Note: the PDK is modified. The flow below ran on IHP SG13G2 with a modified .lib file, in which the cells' delays, pin capacitances and power were randomly rescaled. The results are therefore not those of the original IHP SG13G2. The other PDK files (.lef, .gds, wire RC) are unchanged.

==> config.mk <==
export PLATFORM = ihp-sg13g2
export DESIGN_NAME = fb_arbiter_flat
export DESIGN_NICKNAME = d
export VERILOG_FILES = /design/src/rtl/fb_arbiter_if.sv /design/src/rtl/fb_arbiter.sv /design/src/flat_wrapper.sv
export SDC_FILE = /design/constraint.sdc
export NUM_CORES = 1
export LEC_CHECK = 0
export ABC_AREA = 1
export BUFFER_PORTS_ARGS = -buffer_cell sg13g2_buf_2
export CAP_MARGIN = 5
export CORE_UTILIZATION = 30
export DETAILED_ROUTE_END_ITERATION = 10
export LIB_FILES = /design/modified/sg13g2_stdcell_typ_1p20V_25C.lib
export RECOVER_POWER = 100
export SYNTH_ARGS = -nofsm -noshare
export SYNTH_HDL_FRONTEND = slang
export SYNTH_SLANG_ARGS = --single-unit
==> constraint.sdc <==
create_clock -name clk -period 1.3 [get_ports clk]
set_input_delay 0.13 -clock clk [delete_from_list [all_inputs] [get_ports clk]]
set_output_delay 0.13 -clock clk [all_outputs]
set_load 0.01 [all_outputs]
==> src/rtl/fb_arbiter_if.sv <==
// rtl/fb_arbiter_if.sv - framebuffer arbiter bus: CPU port, scan-out port, memory port
//
// Groups the three handshake/bus bundles seen by fb_arbiter.
//   master : the environment (CPU load/store path, scan-out fetcher, ram64k)
//   slave  : the arbiter itself
// CPU    : cpu_req/cpu_wen/cpu_addr/cpu_wdata/cpu_wstrb in, cpu_gnt/cpu_rdata/cpu_rvalid out
// Scan   : scan_req/scan_urgent/scan_addr in, scan_gnt/scan_rdata/scan_rvalid out
// Memory : mem_wen/mem_addr/mem_wdata/mem_wstrb out, mem_rdata in (combinational from mem_addr)

interface fb_arbiter_if;
  // CPU load/store path
  logic        cpu_req;
  logic        cpu_wen;
  logic [31:0] cpu_addr;
  logic [31:0] cpu_wdata;
  logic [3:0]  cpu_wstrb;
  logic        cpu_gnt;
  logic [31:0] cpu_rdata;
  logic        cpu_rvalid;

  // Display scan-out fetcher (read only)
  logic        scan_req;
  logic        scan_urgent;
  logic [31:0] scan_addr;
  logic        scan_gnt;
  logic [31:0] scan_rdata;
  logic        scan_rvalid;

  // Single-port framebuffer memory
  logic        mem_wen;
  logic [31:0] mem_addr;
  logic [31:0] mem_wdata;
  logic [3:0]  mem_wstrb;
  logic [31:0] mem_rdata;

  modport master (
    output cpu_req, cpu_wen, cpu_addr, cpu_wdata, cpu_wstrb,
    input  cpu_gnt, cpu_rdata, cpu_rvalid,
    output scan_req, scan_urgent, scan_addr,
    input  scan_gnt, scan_rdata, scan_rvalid,
    input  mem_wen, mem_addr, mem_wdata, mem_wstrb,
    output mem_rdata
  );

  modport slave (
    input  cpu_req, cpu_wen, cpu_addr, cpu_wdata, cpu_wstrb,
    output cpu_gnt, cpu_rdata, cpu_rvalid,
    input  scan_req, scan_urgent, scan_addr,
    output scan_gnt, scan_rdata, scan_rvalid,
    output mem_wen, mem_addr, mem_wdata, mem_wstrb,
    input  mem_rdata
  );
endinterface

==> src/rtl/fb_arbiter.sv <==
// rtl/fb_arbiter.sv - two-port arbiter sharing the VGA framebuffer between CPU and scan-out
//
// Ports:
//   clk             : single clock, all state on the rising edge
//   reset           : asynchronous active-low reset, synchronous release
//   bus             : fb_arbiter_if.slave (CPU, scan-out and memory bundles)
//   stat_cpu_stall  : cycles with cpu_req && !cpu_gnt (saturating, 16 bit)
//   stat_scan_stall : cycles with scan_req && !scan_gnt (saturating, 16 bit)
// Parameter:
//   MAX_WAIT        : CPU stall cycles before the CPU gains absolute priority (1..15)
// Optional feature macro:
//   FB_ARB_STATS_EN : builds the stall counters; otherwise both stat outputs read 0

module fb_arbiter #(
  parameter int unsigned MAX_WAIT = 4
) (
  input  logic         clk,
  input  logic         reset,
  fb_arbiter_if.slave  bus,
  output logic [15:0]  stat_cpu_stall,
  output logic [15:0]  stat_scan_stall
);

  typedef enum logic {
    WIN_CPU  = 1'b0,
    WIN_SCAN = 1'b1
  } win_e;

  localparam logic [3:0] MaxWait = 4'(MAX_WAIT);

  // Registered state
  win_e        last_win_q, last_win_d;
  logic [3:0]  cpu_wait_q, cpu_wait_d;
  logic [31:0] cpu_rdata_q, cpu_rdata_d;
  logic        cpu_rvalid_q, cpu_rvalid_d;
  logic [31:0] scan_rdata_q, scan_rdata_d;
  logic        scan_rvalid_q, scan_rvalid_d;

  // Combinational grant decision
  logic cpu_win;
  logic scan_win;
  logic cpu_escalated;

  assign cpu_escalated = bus.cpu_req && (cpu_wait_q >= MaxWait);

  // Grant priority: escalated CPU, urgent scan, round-robin tie, single requester.
  // Reset gates the grants so nothing reaches memory while reset is asserted.
  always_comb begin
    cpu_win  = 1'b0;
    scan_win = 1'b0;
    if (!reset) begin
      cpu_win  = 1'b0;
      scan_win = 1'b0;
    end else if (cpu_escalated) begin
      cpu_win = 1'b1;
    end else if (bus.scan_req && bus.scan_urgent) begin
      scan_win = 1'b1;
    end else if (bus.cpu_req && bus.scan_req) begin
      if (last_win_q == WIN_SCAN) begin
        cpu_win = 1'b1;
      end else begin
        scan_win = 1'b1;
      end
    end else if (bus.cpu_req) begin
      cpu_win = 1'b1;
    end else if (bus.scan_req) begin
      scan_win = 1'b1;
    end
  end

  // Memory port mux; scan-out is read only so it never drives write enables
  always_comb begin
    bus.mem_wen   = 1'b0;
    bus.mem_addr  = 32'h0;
    bus.mem_wdata = 32'h0;
    bus.mem_wstrb = 4'h0;
    if (cpu_win) begin
      bus.mem_wen   = bus.cpu_wen;
      bus.mem_addr  = bus.cpu_addr;
      bus.mem_wdata = bus.cpu_wdata;
      bus.mem_wstrb = bus.cpu_wstrb;
    end else if (scan_win) begin
      bus.mem_addr  = bus.scan_addr;
    end
  end

  // Next-state logic
  always_comb begin
    last_win_d    = last_win_q;
    cpu_wait_d    = 4'h0;
    cpu_rvalid_d  = 1'b0;
    scan_rvalid_d = 1'b0;
    cpu_rdata_d   = cpu_rdata_q;
    scan_rdata_d  = scan_rdata_q;

    if (cpu_win) begin
      last_win_d = WIN_CPU;
    end else if (scan_win) begin
      last_win_d = WIN_SCAN;
    end

    // Stall counter saturates at 15 so it can never wrap below MAX_WAIT
    if (bus.cpu_req && !cpu_win) begin
      cpu_wait_d = (cpu_wait_q == 4'hF) ? 4'hF : cpu_wait_q + 4'h1;
    end

    if (cpu_win && !bus.cpu_wen) begin
      cpu_rvalid_d = 1'b1;
      cpu_rdata_d  = bus.mem_rdata;
    end

    if (scan_win) begin
      scan_rvalid_d = 1'b1;
      scan_rdata_d  = bus.mem_rdata;
    end
  end

  always_ff @(posedge clk or negedge reset) begin
    if (!reset) begin
      last_win_q    <= WIN_SCAN;
      cpu_wait_q    <= 4'h0;
      cpu_rdata_q   <= 32'h0;
      cpu_rvalid_q  <= 1'b0;
      scan_rdata_q  <= 32'h0;
      scan_rvalid_q <= 1'b0;
    end else begin
      last_win_q    <= last_win_d;
      cpu_wait_q    <= cpu_wait_d;
      cpu_rdata_q   <= cpu_rdata_d;
      cpu_rvalid_q  <= cpu_rvalid_d;
      scan_rdata_q  <= scan_rdata_d;
      scan_rvalid_q <= scan_rvalid_d;
    end
  end

  assign bus.cpu_gnt     = cpu_win;
  assign bus.scan_gnt    = scan_win;
  assign bus.cpu_rdata   = cpu_rdata_q;
  assign bus.cpu_rvalid  = cpu_rvalid_q;
  assign bus.scan_rdata  = scan_rdata_q;
  assign bus.scan_rvalid = scan_rvalid_q;

`ifdef FB_ARB_STATS_EN
  logic [15:0] stat_cpu_q, stat_cpu_d;
  logic [15:0] stat_scan_q, stat_scan_d;

  always_comb begin
    stat_cpu_d  = stat_cpu_q;
    stat_scan_d = stat_scan_q;
    if (bus.cpu_req && !cpu_win && (stat_cpu_q != 16'hFFFF)) begin
      stat_cpu_d = stat_cpu_q + 16'h1;
    end
    if (bus.scan_req && !scan_win && (stat_scan_q != 16'hFFFF)) begin
      stat_scan_d = stat_scan_q + 16'h1;
    end
  end

  always_ff @(posedge clk or negedge reset) begin
    if (!reset) begin
      stat_cpu_q  <= 16'h0;
      stat_scan_q <= 16'h0;
    end else begin
      stat_cpu_q  <= stat_cpu_d;
      stat_scan_q <= stat_scan_d;
    end
  end

  assign stat_cpu_stall  = stat_cpu_q;
  assign stat_scan_stall = stat_scan_q;
`else
  assign stat_cpu_stall  = 16'h0;
  assign stat_scan_stall = 16'h0;
`endif

endmodule

==> src/flat_wrapper.sv <==
// flat-port wrapper written by rule: the top's interface ports become plain ports
module fb_arbiter_flat 
#(
  parameter int unsigned MAX_WAIT = 4
)
  (clk, reset, stat_cpu_stall, stat_scan_stall, bus_cpu_req, bus_cpu_wen, bus_cpu_addr, bus_cpu_wdata, bus_cpu_wstrb, bus_cpu_gnt, bus_cpu_rdata, bus_cpu_rvalid, bus_scan_req, bus_scan_urgent, bus_scan_addr, bus_scan_gnt, bus_scan_rdata, bus_scan_rvalid, bus_mem_wen, bus_mem_addr, bus_mem_wdata, bus_mem_wstrb, bus_mem_rdata);
  fb_arbiter_if bus_i ();
  input  logic clk;
  input  logic reset;
  output logic [15:0] stat_cpu_stall;
  output logic [15:0] stat_scan_stall;
  input wire logic [$bits(bus_i.cpu_req)-1:0] bus_cpu_req;
  input wire logic [$bits(bus_i.cpu_wen)-1:0] bus_cpu_wen;
  input wire logic [$bits(bus_i.cpu_addr)-1:0] bus_cpu_addr;
  input wire logic [$bits(bus_i.cpu_wdata)-1:0] bus_cpu_wdata;
  input wire logic [$bits(bus_i.cpu_wstrb)-1:0] bus_cpu_wstrb;
  output wire logic [$bits(bus_i.cpu_gnt)-1:0] bus_cpu_gnt;
  output wire logic [$bits(bus_i.cpu_rdata)-1:0] bus_cpu_rdata;
  output wire logic [$bits(bus_i.cpu_rvalid)-1:0] bus_cpu_rvalid;
  input wire logic [$bits(bus_i.scan_req)-1:0] bus_scan_req;
  input wire logic [$bits(bus_i.scan_urgent)-1:0] bus_scan_urgent;
  input wire logic [$bits(bus_i.scan_addr)-1:0] bus_scan_addr;
  output wire logic [$bits(bus_i.scan_gnt)-1:0] bus_scan_gnt;
  output wire logic [$bits(bus_i.scan_rdata)-1:0] bus_scan_rdata;
  output wire logic [$bits(bus_i.scan_rvalid)-1:0] bus_scan_rvalid;
  output wire logic [$bits(bus_i.mem_wen)-1:0] bus_mem_wen;
  output wire logic [$bits(bus_i.mem_addr)-1:0] bus_mem_addr;
  output wire logic [$bits(bus_i.mem_wdata)-1:0] bus_mem_wdata;
  output wire logic [$bits(bus_i.mem_wstrb)-1:0] bus_mem_wstrb;
  input wire logic [$bits(bus_i.mem_rdata)-1:0] bus_mem_rdata;
  assign bus_i.cpu_req = bus_cpu_req;
  assign bus_i.cpu_wen = bus_cpu_wen;
  assign bus_i.cpu_addr = bus_cpu_addr;
  assign bus_i.cpu_wdata = bus_cpu_wdata;
  assign bus_i.cpu_wstrb = bus_cpu_wstrb;
  assign bus_cpu_gnt = bus_i.cpu_gnt;
  assign bus_cpu_rdata = bus_i.cpu_rdata;
  assign bus_cpu_rvalid = bus_i.cpu_rvalid;
  assign bus_i.scan_req = bus_scan_req;
  assign bus_i.scan_urgent = bus_scan_urgent;
  assign bus_i.scan_addr = bus_scan_addr;
  assign bus_scan_gnt = bus_i.scan_gnt;
  assign bus_scan_rdata = bus_i.scan_rdata;
  assign bus_scan_rvalid = bus_i.scan_rvalid;
  assign bus_mem_wen = bus_i.mem_wen;
  assign bus_mem_addr = bus_i.mem_addr;
  assign bus_mem_wdata = bus_i.mem_wdata;
  assign bus_mem_wstrb = bus_i.mem_wstrb;
  assign bus_i.mem_rdata = bus_mem_rdata;
  fb_arbiter #(.MAX_WAIT(MAX_WAIT)) u_core (.clk(clk), .reset(reset), .bus(bus_i), .stat_cpu_stall(stat_cpu_stall), .stat_scan_stall(stat_scan_stall));
endmodule
==> ihp-sg13g2_excerpts/config.mk <==
# Excerpt of ihp-sg13g2/config.mk
# The design's config.mk overrides what is set with ?=.
export DONT_USE_CELLS += \
sg13g2_lgcp_1 \
sg13g2_sighold \
sg13g2_slgcp_1 \
sg13g2_dfrbp_2
export IO_PLACER_V ?= Metal2
export IO_PLACER_H ?= Metal3
export CORE_MARGIN ?= 17.5
export PLACE_DENSITY ?= 0.65
export MIN_ROUTING_LAYER    ?= Metal2
export MAX_ROUTING_LAYER    ?= Metal5
==> ihp-sg13g2_excerpts/tech.lef <==
# Excerpt of ihp-sg13g2/lef/sg13g2_tech.lef
LAYER Metal1
  TYPE ROUTING ;
  DIRECTION HORIZONTAL ;
  PITCH 0.42 ;
  WIDTH 0.16 ;
END Metal1
LAYER Metal2
  TYPE ROUTING ;
  DIRECTION VERTICAL ;
  PITCH 0.48 ;
  WIDTH 0.20 ;
END Metal2
LAYER Metal3
  TYPE ROUTING ;
  DIRECTION HORIZONTAL ;
  PITCH 0.42 ;
  WIDTH 0.20 ;
END Metal3
LAYER Metal4
  TYPE ROUTING ;
  DIRECTION VERTICAL ;
  PITCH 0.48 ;
  WIDTH 0.20 ;
END Metal4
LAYER Metal5
  TYPE ROUTING ;
  DIRECTION HORIZONTAL ;
  PITCH 0.42 ;
  WIDTH 0.20 ;
END Metal5
# Excerpt of ihp-sg13g2/lef/sg13g2_stdcell.lef
SITE CoreSite
  CLASS CORE ;
  SIZE 0.48 BY 3.78 ;
END CoreSite
==> ihp-sg13g2_excerpts/setRC.tcl <==
# Excerpt of ihp-sg13g2/setRC.tcl
# Resistance in kohm and capacitance in pF, per um of wire. Final timing uses extracted values instead.
set_layer_rc -layer Metal2 -resistance 2.53519E-03 -capacitance 1.69121E-04
set_layer_rc -layer Metal3 -resistance 1.54329E-03 -capacitance 1.82832E-04
set_layer_rc -layer Metal4 -resistance 6.31424E-04 -capacitance 1.66454E-04
set_layer_rc -layer Metal5 -resistance 6.84051E-04 -capacitance 8.57431E-05
set_wire_rc -signal -resistance 2.07259E-03 -capacitance 1.73072E-04
set_wire_rc -clock -resistance 2.48603E-03 -capacitance 1.44812E-04
==> ihp-sg13g2_excerpts/modified/cells.lib <==
/* modified .lib: these are not the original PDK's values */
/* An excerpt, not the whole library; the values are the modified ones that the flow read. It holds,
   for a selection of cell families, the type with the most total area after synthesis of run 1. It
   also covers part of the worst setup path after synthesis of run 1. Some of that path's arcs have
   their delay table, with only the index points near the path's slews and loads. Further tables are
   examples, with their first few index points only. Other cells, attributes and tables are omitted.
   */
/* /design/modified/sg13g2_stdcell_typ_1p20V_25C.lib (modified) */
library (sg13g2_stdcell_typ_1p20V_25C) {
  delay_model : table_lookup;
  capacitive_load_unit (1,pf);
  leakage_power_unit : "1pW";
  time_unit : "1ns";
  voltage_unit : "1V";
  nom_voltage : 1.2;
  power_lut_template (POWER_7x7ds1) {
    variable_1 : input_transition_time;
    variable_2 : total_output_net_capacitance;
  }
  lu_table_template (TIMING_DELAY_7x7ds1) {
    variable_1 : input_net_transition;
    variable_2 : total_output_net_capacitance;
  }
  power_lut_template (passive_POWER_7x1ds1) {
    variable_1 : input_transition_time;
  }
  cell (sg13g2_a21oi_1) {
    area : 9.072;
    cell_leakage_power : 54.949;
    pin (Y) {
      direction : "output";
      function : "!((A1*A2)+B1)";
      timing () {
        related_pin : "A1";
        timing_sense : negative_unate;
        timing_type : combinational;
        cell_rise (TIMING_DELAY_7x7ds1) {
          index_1 ("0.0186, 0.0966");
          index_2 ("0.001, 0.0234, 0.039");
          values ( \
            "0.0727108, 0.27699, 0.416541", \
            "0.112604, 0.327301, 0.467509" \
          );
        }
      }
    }
    pin (A1) {
      direction : "input";
      capacitance : 0.00322489;
      rise_capacitance : 0.00319493;
      fall_capacitance : 0.00325485;
    }
    pin (A2) {
      direction : "input";
      capacitance : 0.00326295;
      rise_capacitance : 0.00331253;
      fall_capacitance : 0.00321338;
    }
    pin (B1) {
      direction : "input";
      capacitance : 0.00307977;
      rise_capacitance : 0.00315522;
      fall_capacitance : 0.00300434;
    }
  }
  cell (sg13g2_buf_16) {
    area : 45.36;
    pin (X) {
      direction : "output";
      function : "A";
      timing () {
        related_pin : "A";
        timing_sense : positive_unate;
        timing_type : combinational;
        cell_rise (TIMING_DELAY_7x7ds1) {
          index_1 ("0.0186, 0.0966, 0.174");
          index_2 ("0.001, 0.3744");
          values ( \
            "0.0727605, 0.168925", \
            "0.121693, 0.219409", \
            "0.153434, 0.25377" \
          );
        }
      }
    }
    pin (A) {
      direction : "input";
      capacitance : 0.0219944;
      rise_capacitance : 0.0223632;
      fall_capacitance : 0.0216256;
    }
  }
  cell (sg13g2_buf_8) {
    area : 23.5872;
    cell_leakage_power : 304.784;
    pin (X) {
      direction : "output";
      function : "A";
    }
    pin (A) {
      direction : "input";
      capacitance : 0.0110499;
      rise_capacitance : 0.0112344;
      fall_capacitance : 0.0108653;
    }
  }
  cell (sg13g2_dfrbpq_1) {
    area : 48.9888;
    cell_leakage_power : 250.153;
    pin (Q) {
      direction : "output";
      function : "IQ";
      timing () {
        related_pin : "CLK";
        timing_sense : non_unate;
        timing_type : rising_edge;
        cell_fall (TIMING_DELAY_7x7ds1) {
          index_1 ("0.0186, 0.0966");
          index_2 ("0.001, 0.0234");
          values ( \
            "0.140399, 0.190297", \
            "0.174624, 0.224636" \
          );
        }
      }
    }
    pin (CLK) {
      direction : "input";
      capacitance : 0.00337901;
      rise_capacitance : 0.00362261;
      fall_capacitance : 0.00309481;
      internal_power () {
        rise_power (passive_POWER_7x1ds1) {
          index_1 ("0.0186, 0.0966, 0.174");
          values ( \
            "0.0117096, 0.0113001, 0.0113281" \
          );
        }
      }
    }
    pin (D) {
      direction : "input";
      capacitance : 0.00173194;
      rise_capacitance : 0.00171963;
      fall_capacitance : 0.00174426;
    }
    pin (RESET_B) {
      direction : "input";
      capacitance : 0.00620573;
      rise_capacitance : 0.00621784;
      fall_capacitance : 0.00619562;
    }
    ff (IQ,IQN) {
      clear : "RESET_B'";
      clocked_on : "CLK";
      next_state : "D";
    }
  }
  cell (sg13g2_inv_1) {
    area : 5.4432;
    cell_leakage_power : 32.7617;
    pin (Y) {
      direction : "output";
      function : "!(A)";
      internal_power () {
        related_pin : "A";
        rise_power (POWER_7x7ds1) {
          index_1 ("0.0186, 0.0966, 0.174");
          index_2 ("0.001, 0.0234");
          values ( \
            "0.00113878, 0.0014644", \
            "0.00113844, 0.00128314", \
            "0.00127605, 0.00124136" \
          );
        }
      }
    }
    pin (A) {
      direction : "input";
      capacitance : 0.0031542;
      rise_capacitance : 0.00321112;
      fall_capacitance : 0.00309728;
    }
  }
  cell (sg13g2_inv_8) {
    area : 18.144;
    pin (Y) {
      direction : "output";
      function : "!(A)";
      timing () {
        related_pin : "A";
        timing_sense : negative_unate;
        timing_type : combinational;
        cell_rise (TIMING_DELAY_7x7ds1) {
          index_1 ("0.0966, 0.174, 0.3294");
          index_2 ("0.001, 0.1872");
          values ( \
            "0.0438724, 0.185442", \
            "0.0534408, 0.234568", \
            "0.0644288, 0.31012" \
          );
        }
      }
    }
    pin (A) {
      direction : "input";
      capacitance : 0.0246958;
      rise_capacitance : 0.0251373;
      fall_capacitance : 0.0242542;
    }
  }
  cell (sg13g2_nand2_2) {
    area : 10.8864;
    cell_leakage_power : 88.3273;
    pin (Y) {
      direction : "output";
      function : "!(A*B)";
      timing () {
        related_pin : "A";
        timing_sense : negative_unate;
        timing_type : combinational;
        cell_rise (TIMING_DELAY_7x7ds1) {
          index_1 ("0.0186, 0.0966, 0.174");
          index_2 ("0.001, 0.0468");
          values ( \
            "0.0341428, 0.144777", \
            "0.0650831, 0.216018", \
            "0.0800327, 0.272148" \
          );
        }
      }
    }
    pin (A) {
      direction : "input";
      capacitance : 0.00564754;
      rise_capacitance : 0.00574106;
      fall_capacitance : 0.00555402;
    }
    pin (B) {
      direction : "input";
      capacitance : 0.00577026;
      rise_capacitance : 0.00601183;
      fall_capacitance : 0.00552869;
    }
  }
  cell (sg13g2_nor2_1) {
    area : 7.2576;
    cell_leakage_power : 44.7787;
    pin (Y) {
      direction : "output";
      function : "!(A+B)";
      internal_power () {
        related_pin : "B";
        rise_power (POWER_7x7ds1) {
          index_1 ("0.0186, 0.0966, 0.174");
          index_2 ("0.001, 0.0234, 0.039");
          values ( \
            "0.00156733, 0.00186049, 0.00186224", \
            "0.0015088, 0.00168276, 0.00170768", \
            "0.00161692, 0.00166724, 0.0016806" \
          );
        }
      }
    }
    pin (A) {
      direction : "input";
      capacitance : 0.00304068;
      rise_capacitance : 0.00301218;
      fall_capacitance : 0.00306918;
    }
    pin (B) {
      direction : "input";
      capacitance : 0.00291906;
      rise_capacitance : 0.00299277;
      fall_capacitance : 0.00284534;
    }
  }
  cell (sg13g2_nor2_2) {
    area : 10.8864;
    pin (Y) {
      direction : "output";
      function : "!(A+B)";
      timing () {
        related_pin : "B";
        timing_sense : negative_unate;
        timing_type : combinational;
        cell_rise (TIMING_DELAY_7x7ds1) {
          index_1 ("0.0186, 0.0966, 0.174");
          index_2 ("0.001, 0.0234, 0.039");
          values ( \
            "0.0388261, 0.124146, 0.181219", \
            "0.0644811, 0.166552, 0.224906", \
            "0.0776825, 0.202016, 0.265531" \
          );
        }
        cell_fall (TIMING_DELAY_7x7ds1) {
          index_1 ("0.174, 0.3294, 0.6408");
          index_2 ("0.0234, 0.039");
          values ( \
            "0.14108, 0.17688", \
            "0.187942, 0.235681", \
            "0.253186, 0.321635" \
          );
        }
      }
    }
    pin (A) {
      direction : "input";
      capacitance : 0.00580332;
      rise_capacitance : 0.0057576;
      fall_capacitance : 0.00584904;
    }
    pin (B) {
      direction : "input";
      capacitance : 0.00560432;
      rise_capacitance : 0.00575112;
      fall_capacitance : 0.00545751;
    }
  }
  cell (sg13g2_tielo) {
    area : 7.2576;
    cell_leakage_power : 48.0138;
    pin (L_LO) {
      direction : "output";
      function : "0";
    }
  }
  cell (sg13g2_xor2_1) {
    area : 14.5152;
    cell_leakage_power : 77.6231;
    pin (X) {
      direction : "output";
      function : "(A^B)";
      timing () {
        related_pin : "A";
        timing_sense : non_unate;
        timing_type : combinational;
        cell_rise (TIMING_DELAY_7x7ds1) {
          index_1 ("0.0186, 0.0966");
          index_2 ("0.001, 0.0234");
          values ( \
            "0.0675351, 0.219267", \
            "0.100441, 0.257332" \
          );
        }
      }
    }
    pin (A) {
      direction : "input";
      capacitance : 0.00735395;
      rise_capacitance : 0.00744147;
      fall_capacitance : 0.00726641;
    }
    pin (B) {
      direction : "input";
      capacitance : 0.00657358;
      rise_capacitance : 0.00667747;
      fall_capacitance : 0.0064697;
    }
  }
}
Results with the modified .lib:
Word level (Yosys, flattened, before mapping)
Index checks and enable logic that the tools add are counted.
{"block": "word_totals", "mem_bits_ro": 0, "latchBits": 0, "n_memories": 0, "inputBits": 138, "wordCells": 41, "ram_bits": 0, "register_bits": 71}
{"block": "op_classes", "n_lt_le_gt_ge": 1, "div": 0, "reduce_logical": 8, "bitwise_logic": 0, "n_addsub": 1, "n_mux": 24, "shifts": 0, "n_mul": 0, "eq_ne": 1}
{"cell": "32-bit two-way mux", "n": 3}
{"cell": "1-bit two-way mux", "n": 18}
{"cell": "4-bit two-way mux", "n": 3}
{"cell": "1-bit logical AND", "n": 5}
{"cell": "4-bit by 1-bit adder with 4-bit output, second input constant", "n": 1}
{"cell": "4-bit == test, second input constant", "n": 1}
{"cell": "4-bit by 3-bit >= comparator with 1-bit output, second input constant", "n": 1}
{"cell": "1-bit logical NOT", "n": 2}
{"cell": "2-bit nonzero test", "n": 1}

Logic depth before layout (Yosys ltp)
Gate-level depths: netlist of run 1.
{"block": "depth", "word_depth": 8, "ltp_mapped": 8, "depth_no_buf": 7}

Least setup slack after synthesis of run 1
Ideal clock, no wire load.
{"block": "synth_path", "path_kind": "reg2out", "from": "reg u_core.cpu_wait_q[3]", "to": "out bus_mem_wdata[14]", "n_path_buf": 2, "t_arrival_ps": 1064, "slack_ps": 106, "stages_incl_launch_ff": 9, "t_required_ps": 1170, "path_cell_list": "dfrbpq_1 -> nor2_2 -> inv_2 -> nor3_2 -> nor2_2 -> inv_8 -> buf_16 -> buf_16 -> nor2b_2"}
{"block": "synth_between", "elab_chain_len": 5}
{"item": "start, declared", "line_no": "fb_arbiter.sv:33", "rtl": "logic [3:0] cpu_wait_q, cpu_wait_d;"}
{"item": "start signal, assigned", "line_no": "fb_arbiter.sv:128", "rtl": "cpu_wait_q <= cpu_wait_d;"}
{"item": "4-bit by 3-bit >= comparator with 1-bit output", "line_no": "fb_arbiter.sv:44", "rtl": "assign cpu_escalated = bus.cpu_req && (cpu_wait_q >= MaxWait);"}
{"item": "1-bit logical AND", "line_no": "fb_arbiter.sv:44"}
{"item": "1-bit two-way mux", "line_no": "fb_arbiter.sv:54", "rtl": "end else if (cpu_escalated) begin"}
{"item": "1-bit two-way mux", "line_no": "fb_arbiter.sv:51", "rtl": "if (!reset) begin"}
{"item": "net bus_cpu_gnt", "line_no": "flat_wrapper.sv:17", "rtl": "output wire logic [$bits(bus_i.cpu_gnt)-1:0] bus_cpu_gnt;"}
{"item": "32-bit two-way mux", "line_no": "fb_arbiter.sv:77", "rtl": "if (cpu_win) begin"}
{"item": "end, declared", "line_no": "flat_wrapper.sv:28", "rtl": "output wire logic [$bits(bus_i.mem_wdata)-1:0] bus_mem_wdata;"}
The timed path passes the listed nets, and every way through them passes these cells.

Final worst setup path of run 1
{"block": "layout_path", "from": "reg u_core.last_win_q", "to": "out bus_mem_addr[14]"}
{"block": "layout_between", "elab_chain_len": 7, "word_cells_on_any_way": 12}
{"item": "start, declared", "line_no": "fb_arbiter.sv:32", "rtl": "win_e last_win_q, last_win_d;"}
{"item": "start signal, assigned", "line_no": "fb_arbiter.sv:127", "rtl": "last_win_q <= last_win_d;"}
{"item": "1-bit two-way mux", "line_no": "fb_arbiter.sv:59", "rtl": "if (last_win_q == WIN_SCAN) begin"}
{"item": "1-bit two-way mux", "line_no": "fb_arbiter.sv:58", "rtl": "end else if (bus.cpu_req && bus.scan_req) begin"}
{"item": "1-bit two-way mux", "line_no": "fb_arbiter.sv:56", "rtl": "end else if (bus.scan_req && bus.scan_urgent) begin"}
{"item": "1-bit two-way mux", "line_no": "fb_arbiter.sv:54"}
{"item": "1-bit two-way mux", "line_no": "fb_arbiter.sv:51"}
{"item": "32-bit two-way mux", "line_no": "fb_arbiter.sv:82", "rtl": "end else if (scan_win) begin"}
{"item": "32-bit two-way mux *", "line_no": "fb_arbiter.sv:77"}
{"item": "end, declared", "line_no": "flat_wrapper.sv:27", "rtl": "output wire logic [$bits(bus_i.mem_addr)-1:0] bus_mem_addr;"}
Every way passes the cells marked *; elsewhere a longest branch is shown, timed or not.

Cells and area after synthesis of run 1, for the excerpt's cell types
{"cell_type": "dfrbpq_1", "n": 71, "area_um2": 3478.2}
{"cell_type": "nor2_1", "n": 132, "area_um2": 958.0}
{"cell_type": "inv_1", "n": 134, "area_um2": 729.4}
{"cell_type": "buf_8", "n": 13, "area_um2": 306.6}
{"cell_type": "buf_16", "n": 3, "area_um2": 136.1}
{"cell_type": "nor2_2", "n": 4, "area_um2": 43.5}
{"cell_type": "a21oi_1", "n": 3, "area_um2": 27.2}
{"cell_type": "nand2_2", "n": 2, "area_um2": 21.8}
{"cell_type": "inv_8", "n": 1, "area_um2": 18.1}
{"cell_type": "xor2_1", "n": 1, "area_um2": 14.5}
{"cell_type": "tielo", "n": 1, "area_um2": 7.3}
{"cell_type": "types not in the excerpt (12)", "n": 267, "area_um2": 2527.5}
{"cell_type": "total", "n": 632, "area_um2": 8268.2}

Worst setup path after synthesis of run 1, arc by arc
Ideal clock, no wire load.
{"block": "synth_launch", "path_kind": "reg2out", "launch_clk_at_ns": 0.0000}
{"cell_type": "dfrbpq_1", "pins": "CLK -> Q", "edge_in_out": "rise -> fall", "in_slew_ns": 0.0000, "fanout": 5, "load_cap_pF": 0.0180, "arc_delay_ns": 0.1700, "t_out_ns": 0.1700}
{"cell_type": "nor2_2", "pins": "B -> Y", "edge_in_out": "fall -> rise", "in_slew_ns": 0.0575, "fanout": 2, "load_cap_pF": 0.0130, "arc_delay_ns": 0.1016, "t_out_ns": 0.2716}
{"cell_type": "inv_2", "pins": "A -> Y", "edge_in_out": "rise -> fall", "in_slew_ns": 0.0954, "fanout": 1, "load_cap_pF": 0.0054, "arc_delay_ns": 0.0612, "t_out_ns": 0.3328}
{"cell_type": "nor3_2", "pins": "C -> Y", "edge_in_out": "fall -> rise", "in_slew_ns": 0.0406, "fanout": 3, "load_cap_pF": 0.0227, "arc_delay_ns": 0.1900, "t_out_ns": 0.5228}
{"cell_type": "nor2_2", "pins": "B -> Y", "edge_in_out": "rise -> fall", "in_slew_ns": 0.2216, "fanout": 3, "load_cap_pF": 0.0370, "arc_delay_ns": 0.1898, "t_out_ns": 0.7126}
{"cell_type": "inv_8", "pins": "A -> Y", "edge_in_out": "fall -> rise", "in_slew_ns": 0.1334, "fanout": 3, "load_cap_pF": 0.0393, "arc_delay_ns": 0.0814, "t_out_ns": 0.7941}
{"cell_type": "buf_16", "pins": "A -> X", "edge_in_out": "rise -> rise", "in_slew_ns": 0.0671, "fanout": 10, "load_cap_pF": 0.0687, "arc_delay_ns": 0.1208, "t_out_ns": 0.9149}
{"cell_type": "buf_16", "pins": "A -> X", "edge_in_out": "rise -> rise", "in_slew_ns": 0.0428, "fanout": 10, "load_cap_pF": 0.0583, "arc_delay_ns": 0.1028, "t_out_ns": 1.0176}
{"cell_type": "nor2b_2", "pins": "A -> Y", "edge_in_out": "rise -> fall", "in_slew_ns": 0.0382, "fanout": 1, "load_cap_pF": 0.0100, "arc_delay_ns": 0.0466, "t_out_ns": 1.0642}
{"block": "synth_capture", "t_arrival_ns": 1.0642, "t_required_ns": 1.1700, "slack_ns": 0.1058}

Results with the modified .lib:
==> key figures, run 1 <==
Status
  – Status: finished, violations left
  – Failing checks: max-fanout violations, negative setup slack

Floorplan
  – # Taps: 0
  – Total die area: 40400 um^2
  – Die height: 201 um
  – Die X: 201 um
  – Row count: 43
  – Num ports: 307
  – Core box area: 26900 um^2
  – Initial Utilization: 30.7%

Yosys
  – Most common cell in the netlist: inv_1
  – FF+latch count, synth: 71
  – Avg Cell Area, Syn: 13.1 um^2
  – Ys flop type: dfrbpq_1
  – Yosys cell types: 23
  – Cells after Synth: 632
  – Synth top cells by count: inv_1, nor2_1, nor3_1
  – Register area share after synthesis: 42.1%
  – Mapped cell area: 8270 um^2
  – Synth Warn #: 1
  – Share of the synthesized area in the top cell type: 42.1%
  – Main area contributors after synthesis: dfrbpq_1, nor2_1, nor3_1
  – Yosys top cell by area: dfrbpq_1

Critical path
  – CP Data Required Time: 1.17 ns
  – Crit-path cells: nor2_2, inv_2, a21oi_2, buf_2, buf_8, nor3_2, nor2_1, inv_1, buf_2
  – Crit path launch type: flip-flop
  – Crit path DAT: 1.75 ns
  – Max FO, Critical Path: 8
  – Most used cell, CP: buf_2
  – Critical path type: reg -> out
  – CP endpoint: bus_mem_addr[14]
  – CP peak stage delay: 0.23 ns
  – CP Capture Type: output pin
  – Critical Path Slowest Stage Cell: a21oi_2
  – Worst Reg-to-Reg Cells: 10
  – R2R Path End: u_core.bus.scan_rdata[5]$_DFFE_PN0P_
  – Worst r2r src: u_core.cpu_wait_q[2]$_DFF_PN0_
  – R2R setup slack: -0.29 ns
  – Setup crit start: u_core.last_win_q$_DFFE_PN1P_

Run
  – Max Cap Viol: 0

STA
  – Final Hold Viols: 0
  – Relative slew slack: 86.1%
  – Max-fanout violation count: 1
  – Minimum clock period: 1.88 ns
  – RSZ-0062 raised after global routing: yes
  – Fin crit share: 145%
  – Final Worst Setup Slack: -0.579 ns
  – Slew @ Worst Pin: 0.348 ns
  – Final Skew: 0.00592 ns
  – # setup viols final: 141
  – Max Slew Vio Count: 0
  – F_max: 0.532 GHz

Cells and area
  – Area grow syn2layout: 66.6%
  – Fillers: 1603
  – Layout Utilization: 51.2%
  – Nets: 1168
  – ANT cells: 0
  – Share of cells above drive strength 1: 43.6%

Clock network
  – CTS tree: built
  – Clock Tree Buf Depth: 2
  – Clk Latency, worst-skew pair: 0.45 ns
  – CTS H-Tree Depth: 4
  – CTS root buf: buf_8
  – Clock sinks: 71
  – CTS buffer count: 17
  – CTS clk-pin slew, worst paths: 0.04 ns

Power
  – Leak Pwr: 695 nW
  – Pwr Density: 600 nW/um^2
  – Worst IR drop on VDD: 8.78 mV
  – Total power: 8.27 mW

Route
  – DRT Pass-1 Iters: 4
  – Routed len/inst: 26.1 um
  – Antenna-violating nets left: 0
  – Routed WL: 27100 um
  – Vias per std cell: 4.80
  – Initial DRC Count: 215
  – DRC viols: 0
  – Vias post-DR: 4977

GRT
  – GR Util Metal2: 19.9%
  – Gr busiest metal: Metal2
  – Vias in the first global route: 5396
  – Overall routing resource usage: 8.80%
  – Wire length of the first global-routing pass: 39100 um
  – Initial antenna violation count: 0
  – Global route total overflow: 0
  – Metal3 Use GR: 15.4%
  – Metal4 global-route usage: 0.243%
  – Largest net degree at the start of global routing: 17

Placement
  – Final HPWL DP: 21500 um
  – Port Buf Inserts: 274
  – RePlAce Congestion: 0.642

Worst hold path
  – Hold Path Class: in -> reg
-- state kept, by name, indices dropped and copies added, names as in the netlist --
register                count
u_core.cpu_wait_q           4
u_core.bus.scan_rdata      32
u_core.bus.scan_rvalid      1
u_core.bus.cpu_rdata       32
u_core.last_win_q           1
u_core.bus.cpu_rvalid       1
-- what timing repair did --
action	4_1_cts	5_1_grt
hold buffers	33	0
endpoints found under the hold margin	67	0
setup buffers	16	6
gates cloned	0	0
pin swaps	22	20
endpoints found under the setup margin	132	142
gates resized for setup	113	98
-- placed cells by master, fill, tap and decap left out, drive strengths merged --
| cell type | netlist | routed |
|---|---|---|
| buf | 76 | 417 |
| nand3 | 1 | 1 |
| nand2 | 4 | 4 |
| a21oi | 4 | 4 |
| nor2b | 69 | 69 |
| dfrbpq | 71 | 71 |
| nor4 | 34 | 34 |
| nor3 | 99 | 99 |
| nor2 | 136 | 136 |
| tielo | 1 | 32 |
| dlygate4sd3 | 0 | 33 |
| inv | 136 | 136 |
| xor2 | 1 | 1 |
-- through the flow --
step / TNS, ns / instance area, um^2 / setup WS [ns] / instances / hold WS (ns)
floorplan: 0 / 8490 / 0.106 / 663 / 0.218
global placement: -14.88 / 11000 / -0.209 / 959 / 0.305
detailed placement: -18.67 / 11000 / -0.241 / 959 / 0.308
CTS: -54.97 / 13300 / -0.598 / 1034 / 0.0708
global route: -67.51 / 13800 / -0.695 / 1037 / 0.114
finish: -52.52 / 13800 / -0.579 / 1037 / 0.0960
-- final cells by class --
class	count	area, um^2	area share [%]
Sequential cell	71	3480	25.3
Multi-Input combinational cell	348	3600	26.1
Tie cell	32	232	1.69
Clock buffer	26	831	6.03
Inverter	136	775	5.62
Timing Repair Buffer	424	4860	35.3
-- routing by layer --
layer   wire length (um)  vias to the layer above  part of all wire (%)
Metal2             13300                     2168                    49
Metal1                 -                     2717                     -
Metal5                 0                        -                     0
Metal3             13200                       92                    49
Metal4               543                        0                   2.0
-- where the power goes --
group          total (mW)  switching [mW]  internal, mW
sequential           3.71           0.157          3.55
clock                2.89           0.911          1.98
combinational        1.67           0.848         0.824
total                8.27            1.92          6.35
-- worst min-delay path by stage --
stage / startpoint / endpoint / slack [ns] / depth (start not counted)
final: bus_cpu_req / u_core.cpu_wait_q[2]$_DFF_PN0_ / 0.1 / 4
after global routing: bus_cpu_req / u_core.cpu_wait_q[2]$_DFF_PN0_ / 0.11 / 4
after CTS: reset / u_core.cpu_wait_q[1]$_DFF_PN0_ / 0.07 / 2
after detailed placement: u_core.bus.scan_rdata[13]$_DFFE_PN0P_ / u_core.bus.scan_rdata[13]$_DFFE_PN0P_ / 0.31 / 2
after global placement: u_core.bus.scan_rdata[6]$_DFFE_PN0P_ / u_core.bus.scan_rdata[6]$_DFFE_PN0P_ / 0.31 / 2
after floorplan: reset / u_core.bus.cpu_rdata[0]$_DFFE_PN0P_ / 0.22 / 0
-- cell families after synthesis --
logic type | after synthesis | synth area share [%]
AND/OR/NAND/NOR | 343 | 36.6
buffers and inverters | 212 | 20.5
other | 1 | 0.0878
XOR/XNOR | 1 | 0.176
AO/OA/AOI/OAI | 4 | 0.505
flip-flops | 71 | 42.1
-- worst max-delay path: cells and delay by family, from the launching register on --
kind                   cells  cell delay (ns)
AO/OA/AOI/OAI              1             0.23
AND/OR/NAND/NOR            3             0.25
buffers and inverters      5             0.63
flip-flops                 1             0.18
(Power assumes the default switching activity.)
==> inputs of run 2 (changes only) <==
--- a/config.mk
+++ b/config.mk
@@ -8,9 +8,12 @@
 export ABC_AREA = 1
 export BUFFER_PORTS_ARGS = -buffer_cell sg13g2_buf_2
 export CAP_MARGIN = 5
+export CELL_PAD_IN_SITES_DETAIL_PLACEMENT = 1
+export CELL_PAD_IN_SITES_GLOBAL_PLACEMENT = 1
 export CORE_UTILIZATION = 30
 export DETAILED_ROUTE_END_ITERATION = 10
 export LIB_FILES = /design/modified/sg13g2_stdcell_typ_1p20V_25C.lib
+export PLACE_DENSITY_LB_ADDON = 0.1
 export RECOVER_POWER = 100
 export SYNTH_ARGS = -nofsm -noshare
 export SYNTH_HDL_FRONTEND = slang
Results with the modified .lib:
==> run 2 against run 1 <==
Effect of this change:
- the run still ends with max-fanout violations, negative setup slack unresolved
- die area stayed put
- power is 1.7% higher
- wire length is 10% higher
- setup slack better by 0.031 ns
- clock power hardly changed
- count of clock-buffer cells in the layout stayed put
- fmax is 1.7% higher
- critical path depth stayed put
- largest power group unchanged
- highest routed layer unchanged
==> key figures, run 2 (synthesized netlist as in run 1, its figures left out) <==
Clock network
  – CTS root buf: buf_8
  – CTS buffer count: 17 (unchanged)
  – CTS clk-pin slew, worst paths: 0.04 ns (about the same)
  – Clock Tree Buf Depth: 2 (unchanged)
  – CTS H-Tree Depth: 4 (unchanged)
  – CTS tree: built
  – Clock sinks: 71 (unchanged)
  – Clk Latency, worst-skew pair: 0.47 ns (+0.02 ns)

Route
  – DRT Pass-1 Iters: 4 (unchanged)
  – Initial DRC Count: 208 (-3.3%)
  – Vias post-DR: 5083 (+2.1%)
  – Routed WL: 29800 um (+10%)
  – DRC viols: 0 (unchanged)
  – Antenna-violating nets left: 0 (unchanged)
  – Vias per std cell: 4.89 (+1.8%)
  – Routed len/inst: 28.7 um (+9.7%)

Power
  – Pwr Density: 589 nW/um^2 (-1.9%)
  – Leak Pwr: 598 nW (-14%)
  – Total power: 8.41 mW (+1.7%)
  – Switching part of the total: 23.6% (+0.41 points)
  – Sequential power share: 44.1% (-0.7 points)
  – Clock Power Share: 34.5% (-0.4 points)
  – Int Power: 6.43 mW (+1.2%)
  – Worst IR drop on VDD: 7.99 mV (-9.0%)
  – Gate power share: 21.3% (+1.1 points)
  – Psw: 1.98 mW (+3.5%)

Critical path
  – Setup crit start: u_core.cpu_wait_q[2]$_DFF_PN0_
  – Critical path type: reg -> out
  – CP endpoint: bus_scan_gnt
  – CP Data Required Time: 1.17 ns (about the same)
  – Crit path DAT: 1.72 ns (-0.03 ns)
  – Worst Reg-to-Reg Cells: 14 (+4)
  – CP Capture Type: output pin
  – R2R Path End: u_core.bus.scan_rdata[31]$_DFFE_PN0P_
  – Max FO, Critical Path: 4 (-4)
  – Worst r2r src: u_core.cpu_wait_q[2]$_DFF_PN0_
  – R2R setup slack: -0.45 ns (-0.16 ns)
  – Crit path launch type: flip-flop

Cells and area
  – Share of cells above drive strength 1: 47.8% (+4.2 points)
  – Layout Utilization: 53.1% (+1.9 points)
  – Nets: 1171 (+0.26%)
  – Most common cell after layout, fill and taps aside: buf_2
  – Most frequent cells in the layout: buf_2, inv_1, buf_1, nor2_2, dfrbpq_1
  – ANT cells: 0 (unchanged)
  – Area grow syn2layout: 72.7%
  – Final Instance Area: 14300 um^2 (+3.6%)

Floorplan
  – # Taps: 0 (unchanged)
  – Die X: 201 um (unchanged)
  – Row count: 43 (unchanged)
  – Num ports: 307 (unchanged)
  – Initial Utilization: 30.7% (unchanged)
  – Total die area: 40400 um^2 (unchanged)
  – Die height: 201 um (unchanged)
  – Core box area: 26900 um^2 (unchanged)

Worst hold path
  – Hold path cells: 3 (-1)
  – Hold Path Class: in -> reg

Status
  – Status: finished, violations left
  – Failing checks: max-fanout violations, negative setup slack

Placement
  – DP Area: 11200 um^2 (+1.9%)
  – RePlAce Congestion: 0.665 (+3.5%)
  – Final HPWL DP: 24000 um (+11%)
  – Port Buf Inserts: 274 (unchanged)
  – DP Worst Slack: -0.142 ns (+0.0997 ns)

Run
  – Max Cap Viol: 0 (unchanged)

GRT
  – Wire length of the first global-routing pass: 43100 um (+10%)
  – Largest net degree at the start of global routing: 17 (unchanged)
  – Global route total overflow: 0 (unchanged)
  – Initial antenna violation count: 0 (unchanged)
  – Vias in the first global route: 5796 (+7.4%)
  – Overall routing resource usage: 9.65% (+0.85 points)

STA
  – Final Worst Setup Slack: -0.549 ns (+0.0307 ns)
  – Final Skew: 0.0154 ns (+0.00951 ns)
  – Fin crit share: 142% (-2.4 points)
  – Slew @ Worst Pin: 0.344 ns (-0.00460 ns)
  – Max-fanout violation count: 1 (unchanged)
  – F_max: 0.541 GHz (+1.7%)
  – Relative slew slack: 86.3% (+0.18 points)
  – Final Hold Viols: 0 (unchanged)
  – Setup TNS: -49.57 ns (+2.95 ns)
  – # setup viols final: 140 (-0.71%)
  – Max Slew Vio Count: 0 (unchanged)
  – Minimum clock period: 1.85 ns (-0.0307 ns)
  – RSZ-0062 raised after global routing: yes
-- run 2: area by class of cell --
cell class,instances,area [um^2]
clock buffers,26,831
fillers,1869,12600
inverters,136,766
multi-input cells,348,3810
tie cells,32,232
flip-flops and latches,71,3480
repair buffers,427,5160
-- run 2: power by group through the flow --
stage	Clock, mW	Sequential, mW	Combinational [mW]
5_1_grt	3.05	3.74	1.96
2_1_floorplan	0	3.77	0.603
3_5_place_dp	0	3.73	1.45
6_report	2.91	3.71	1.79
3_3_place_gp	0	3.73	1.41
4_1_cts	2.95	3.71	1.73
-- run 2: how the worst min path moves through the flow --
| stage | startpoint | endpoint | slack (ns) |
|---|---|---|---|
| after floorplan | reset | u_core.bus.cpu_rdata[0]$_DFFE_PN0P_ | 0.22 |
| after global placement | u_core.bus.scan_rdata[8]$_DFFE_PN0P_ | u_core.bus.scan_rdata[8]$_DFFE_PN0P_ | 0.31 |
| after detailed placement | u_core.bus.scan_rdata[8]$_DFFE_PN0P_ | u_core.bus.scan_rdata[8]$_DFFE_PN0P_ | 0.31 |
| after CTS | bus_cpu_req | u_core.cpu_wait_q[2]$_DFF_PN0_ | 0.07 |
| after global routing | bus_cpu_wen | u_core.bus.cpu_rdata[31]$_DFFE_PN0P_ | 0.07 |
| final | bus_cpu_wen | u_core.bus.cpu_rdata[31]$_DFFE_PN0P_ | 0.1 |
-- run 2: repair_timing --
| action | 4_1_cts | 5_1_grt |
|---|---|---|
| gates resized for setup | 124 | 128 |
| setup buffers | 21 | 11 |
| hold buffers | 33 | 0 |
| pin swaps | 28 | 17 |
| setup endpoints to repair | 129 | 141 |
| endpoints found under the hold margin | 67 | 0 |
-- run 2: worst max-delay path, stage by stage (launching register included) --
cell and delay (ns):
dfrbpq_2 0.17, nor2_2 0.10, buf_2 0.13, a21oi_2 0.13
buf_4 0.15, buf_8 0.11, nor2_2 0.11, buf_8 0.16
buf_16 0.11, buf_8 0.09
-- run 2: routing by layer --
layer / routed length (um) / GRT usage (%) / up-vias / part of all wire (%)
Metal5: 0 / 0 / - / 0
Metal2: 16100 / 23.2 / 2332 / 54
Metal3: 13600 / 16.0 / 21 / 46
Metal4: 106 / 0.0553 / 0 / 0.36
Metal1: - / - / 2730 / -
-- run 2: per-stage QoR --
step | hold slack (ns) | instances
final | 0.0976 | 1040
after global routing | 0.0653 | 1040
after CTS | 0.0713 | 1035
after detailed placement | 0.310 | 957
after global placement | 0.309 | 957
after floorplan | 0.218 | 663
==> inputs of run 3 (changes only) <==
==> constraint.sdc (replaced) <==
create_clock -name clk -period 2 [get_ports clk]
set_input_delay 0.2 -clock clk [delete_from_list [all_inputs] [get_ports clk]]
set_output_delay 0.2 -clock clk [all_outputs]
set_load 0.01 [all_outputs]
Results with the modified .lib:
==> run 3 against run 2 <==
Effect of this change:
- the flow still finishes with violations (max-fanout violations, negative setup slack)
- worst hold slack worse by 0.084 ns
- design area shrank 15%
- sequential share of layout area grew 4.4 points
==> key figures, run 3 (synthesized netlist as in run 1, its figures left out) <==
STA
  – Final Skew: 0.00215 ns (-0.0133 ns)
  – Slew @ Worst Pin: 0.380 ns (+0.0365 ns)
  – RSZ-0062 raised after global routing: yes
  – F_max: 0.498 GHz
  – Fin crit share: 100%
  – Final Hold Viols: 0 (unchanged)
  – Max-fanout violation count: 1 (unchanged)
  – Hold WS: 0.0137 ns (-0.0838 ns)
  – Setup TNS: -0.00833 ns (+49.56 ns)
  – # setup viols final: 1 (-99%)
  – Relative slew slack: 84.8% (-1.5 points)
  – Final Worst Setup Slack: -0.00833 ns (+0.540 ns)
  – Minimum clock period: 2.01 ns
  – Max Slew Vio Count: 0 (unchanged)

Cells and area
  – Area grow syn2layout: 46.3%
  – Most frequent cells in the layout: buf_2, inv_1, nor2_1, buf_1, nor3_1
  – Nets: 1114 (-4.9%)
  – Final Instance Area: 12100 um^2 (-15%)
  – ANT cells: 0 (unchanged)
  – Most common cell after layout, fill and taps aside: buf_2
  – Layout Utilization: 44.9% (-8.1 points)
  – Share of cells above drive strength 1: 33.0% (-15 points)

Clock network
  – CTS clk-pin slew, worst paths: 0.04 ns (about the same)
  – Clock Tree Buf Depth: 2 (unchanged)
  – Clk Latency, worst-skew pair: 0.45 ns (-0.02 ns)
  – Clock sinks: 71 (unchanged)
  – CTS buffer count: 17 (unchanged)
  – CTS tree: built
  – CTS H-Tree Depth: 4 (unchanged)
  – CTS root buf: buf_8

Placement
  – DP Worst Slack: 0.203 ns (+0.345 ns)
  – Final HPWL DP: 23900 um (-0.46%)
  – RePlAce Congestion: 0.665 (about the same)
  – DP Area: 10700 um^2 (-4.7%)
  – Port Buf Inserts: 274 (unchanged)

GRT
  – Wire length of the first global-routing pass: 41100 um (-4.8%)
  – Vias in the first global route: 5501 (-5.1%)
  – Global route total overflow: 0 (unchanged)
  – Initial antenna violation count: 0 (unchanged)
  – Largest net degree at the start of global routing: 17 (unchanged)
  – Overall routing resource usage: 9.24% (-0.41 points)

Critical path
  – Critical path type: reg -> out
  – Crit path launch type: flip-flop
  – Crit-path cells: nor2_2, inv_2, nor3_2, buf_2, buf_8, buf_16, nor3_2, nor2_1, inv_1, buf_2
  – CP Capture Type: output pin
  – Critical Path Slowest Stage Cell: dfrbpq_2
  – Max FO, Critical Path: 7 (+3)
  – CP Data Required Time: 1.80 ns (+0.63 ns)
  – Buffers & Inverters on Critical Path: 6 (unchanged)
  – CP peak stage delay: 0.18 ns (about the same)
  – Crit path DAT: 1.81 ns (+0.09 ns)
  – Cell family with most CP delay: buffers and inverters

Route
  – Vias per std cell: 4.99 (+2.1%)
  – Vias post-DR: 4903 (-3.5%)
  – Antenna-violating nets left: 0 (unchanged)
  – Top sig layer: Metal4
  – DRT Pass-1 Iters: 4 (unchanged)
  – Metal3 wire length: 13600 um (-0.30%)
  – Metal4 routed wirelength: 292 um (+180%)
  – Initial DRC Count: 159 (-24%)
  – Routed WL: 28600 um (-4.0%)
  – DRC viols: 0 (unchanged)
  – Routed len/inst: 29.1 um (+1.5%)
  – Post-route Metal2 wirelength: 14700 um (-8.4%)

Power
  – Gate power share: 17.5% (-3.8 points)
  – Int Power: 3.99 mW (-38%)
  – Psw: 1.21 mW (-39%)
  – Switching part of the total: 23.2% (-0.38 points)
  – Sequential power share: 46.2% (+2.1 points)
  – Pwr Density: 429 nW/um^2 (-27%)
  – Clock Power Share: 36.3% (+1.8 points)
  – Worst IR drop on VDD: 5.72 mV (-28%)
  – Leak Pwr: 696 nW (+16%)

Floorplan
  – Die height: 201 um (unchanged)
  – Num ports: 307 (unchanged)
  – Core box area: 26900 um^2 (unchanged)
  – # Taps: 0 (unchanged)
  – Total die area: 40400 um^2 (unchanged)
  – Initial Utilization: 30.7% (unchanged)
  – Row count: 43 (unchanged)
  – Die X: 201 um (unchanged)

Worst hold path
  – Hold Path Class: in -> reg

Run
  – Max Cap Viol: 0 (unchanged)

Status
  – Status: finished, violations left
  – Failing checks: max-fanout violations, negative setup slack
[run 3: changes by cell type in the layout (fill, tap and decap cells not counted), moves of 4 or more]
cell,delta
nor2_1,+58
nor2_2,-58
nor3_1,+40
nor3_2,-40
nor2b_1,+29
nor2b_2,-29
dlygate4sd3_1,-20
buf_8,-19
buf_16,-16
buf_1,+10
buf_4,-8
buf_2,-4
[run 3: routing by layer]
layer	track usage (%)	vias up
Metal5	0	-
Metal4	0	0
Metal2	21.8	2251
Metal1	-	2609
Metal3	15.8	43
[run 3: repair_timing]
action                                 4_1_cts  5_1_grt
setup endpoints to repair                   49       52
setup buffers                                5        2
pin swaps                                    5       34
hold buffers                                11        2
endpoints found under the hold margin       15        3
gates resized for setup                     15       54
[run 3: worst paths after layout]
kind,endpoint,slack [ns],from,cells past startpoint
setup / recovery,bus_mem_addr[13],-0.008,u_core.cpu_wait_q[2]$_DFF_PN0_,10
hold / removal,u_core.bus.cpu_rdata[9]$_DFFE_PN0P_,0.01,bus_mem_rdata[9],3
setup reg to reg,u_core.bus.scan_rdata[17]$_DFFE_PN0P_,0.34,u_core.last_win_q$_DFFE_PN1P_,8
hold reg to reg,u_core.bus.scan_rdata[6]$_DFFE_PN0P_,0.32,u_core.bus.scan_rdata[6]$_DFFE_PN0P_,2
max in group asynchronous,u_core.bus.scan_rdata[26]$_DFFE_PN0P_,0.59,reset,5
min in group asynchronous,u_core.bus.scan_rdata[0]$_DFFE_PN0P_,0.27,reset,2
[run 3: worst register-to-register path, delay by kind of cell (launching register included)]
kind	cells	stage delay [ns]
buffers and inverters	4	0.82
AO/OA/AOI/OAI	1	0.19
AND/OR/NAND/NOR	3	0.35
flip-flops	1	0.18
[run 3: layout make-up]
class                   instances  area (um^2)
fillers                      2019        14800
multi-input cells             348         3200
repair buffers                370         3580
inverters                     136          769
clock buffers                  26          831
flip-flops and latches         71         3480
tie cells                      32          232
[run 3: per-stage QoR]
stage | power [mW] | instances
4_1_cts | 5.23 | 980
6_report | 5.19 | 983
2_1_floorplan | 2.84 | 663
3_5_place_dp | 3.31 | 938
3_3_place_gp | 3.29 | 938
5_1_grt | 5.40 | 983
[run 3: power groups by stage]
stage	Combinational, mW	Clock, mW	Sequential [mW]
4_1_cts	0.916	1.91	2.41
2_1_floorplan	0.392	0	2.45
3_5_place_dp	0.879	0	2.43
6_report	0.908	1.88	2.40
5_1_grt	1.01	1.97	2.42
3_3_place_gp	0.861	0	2.42
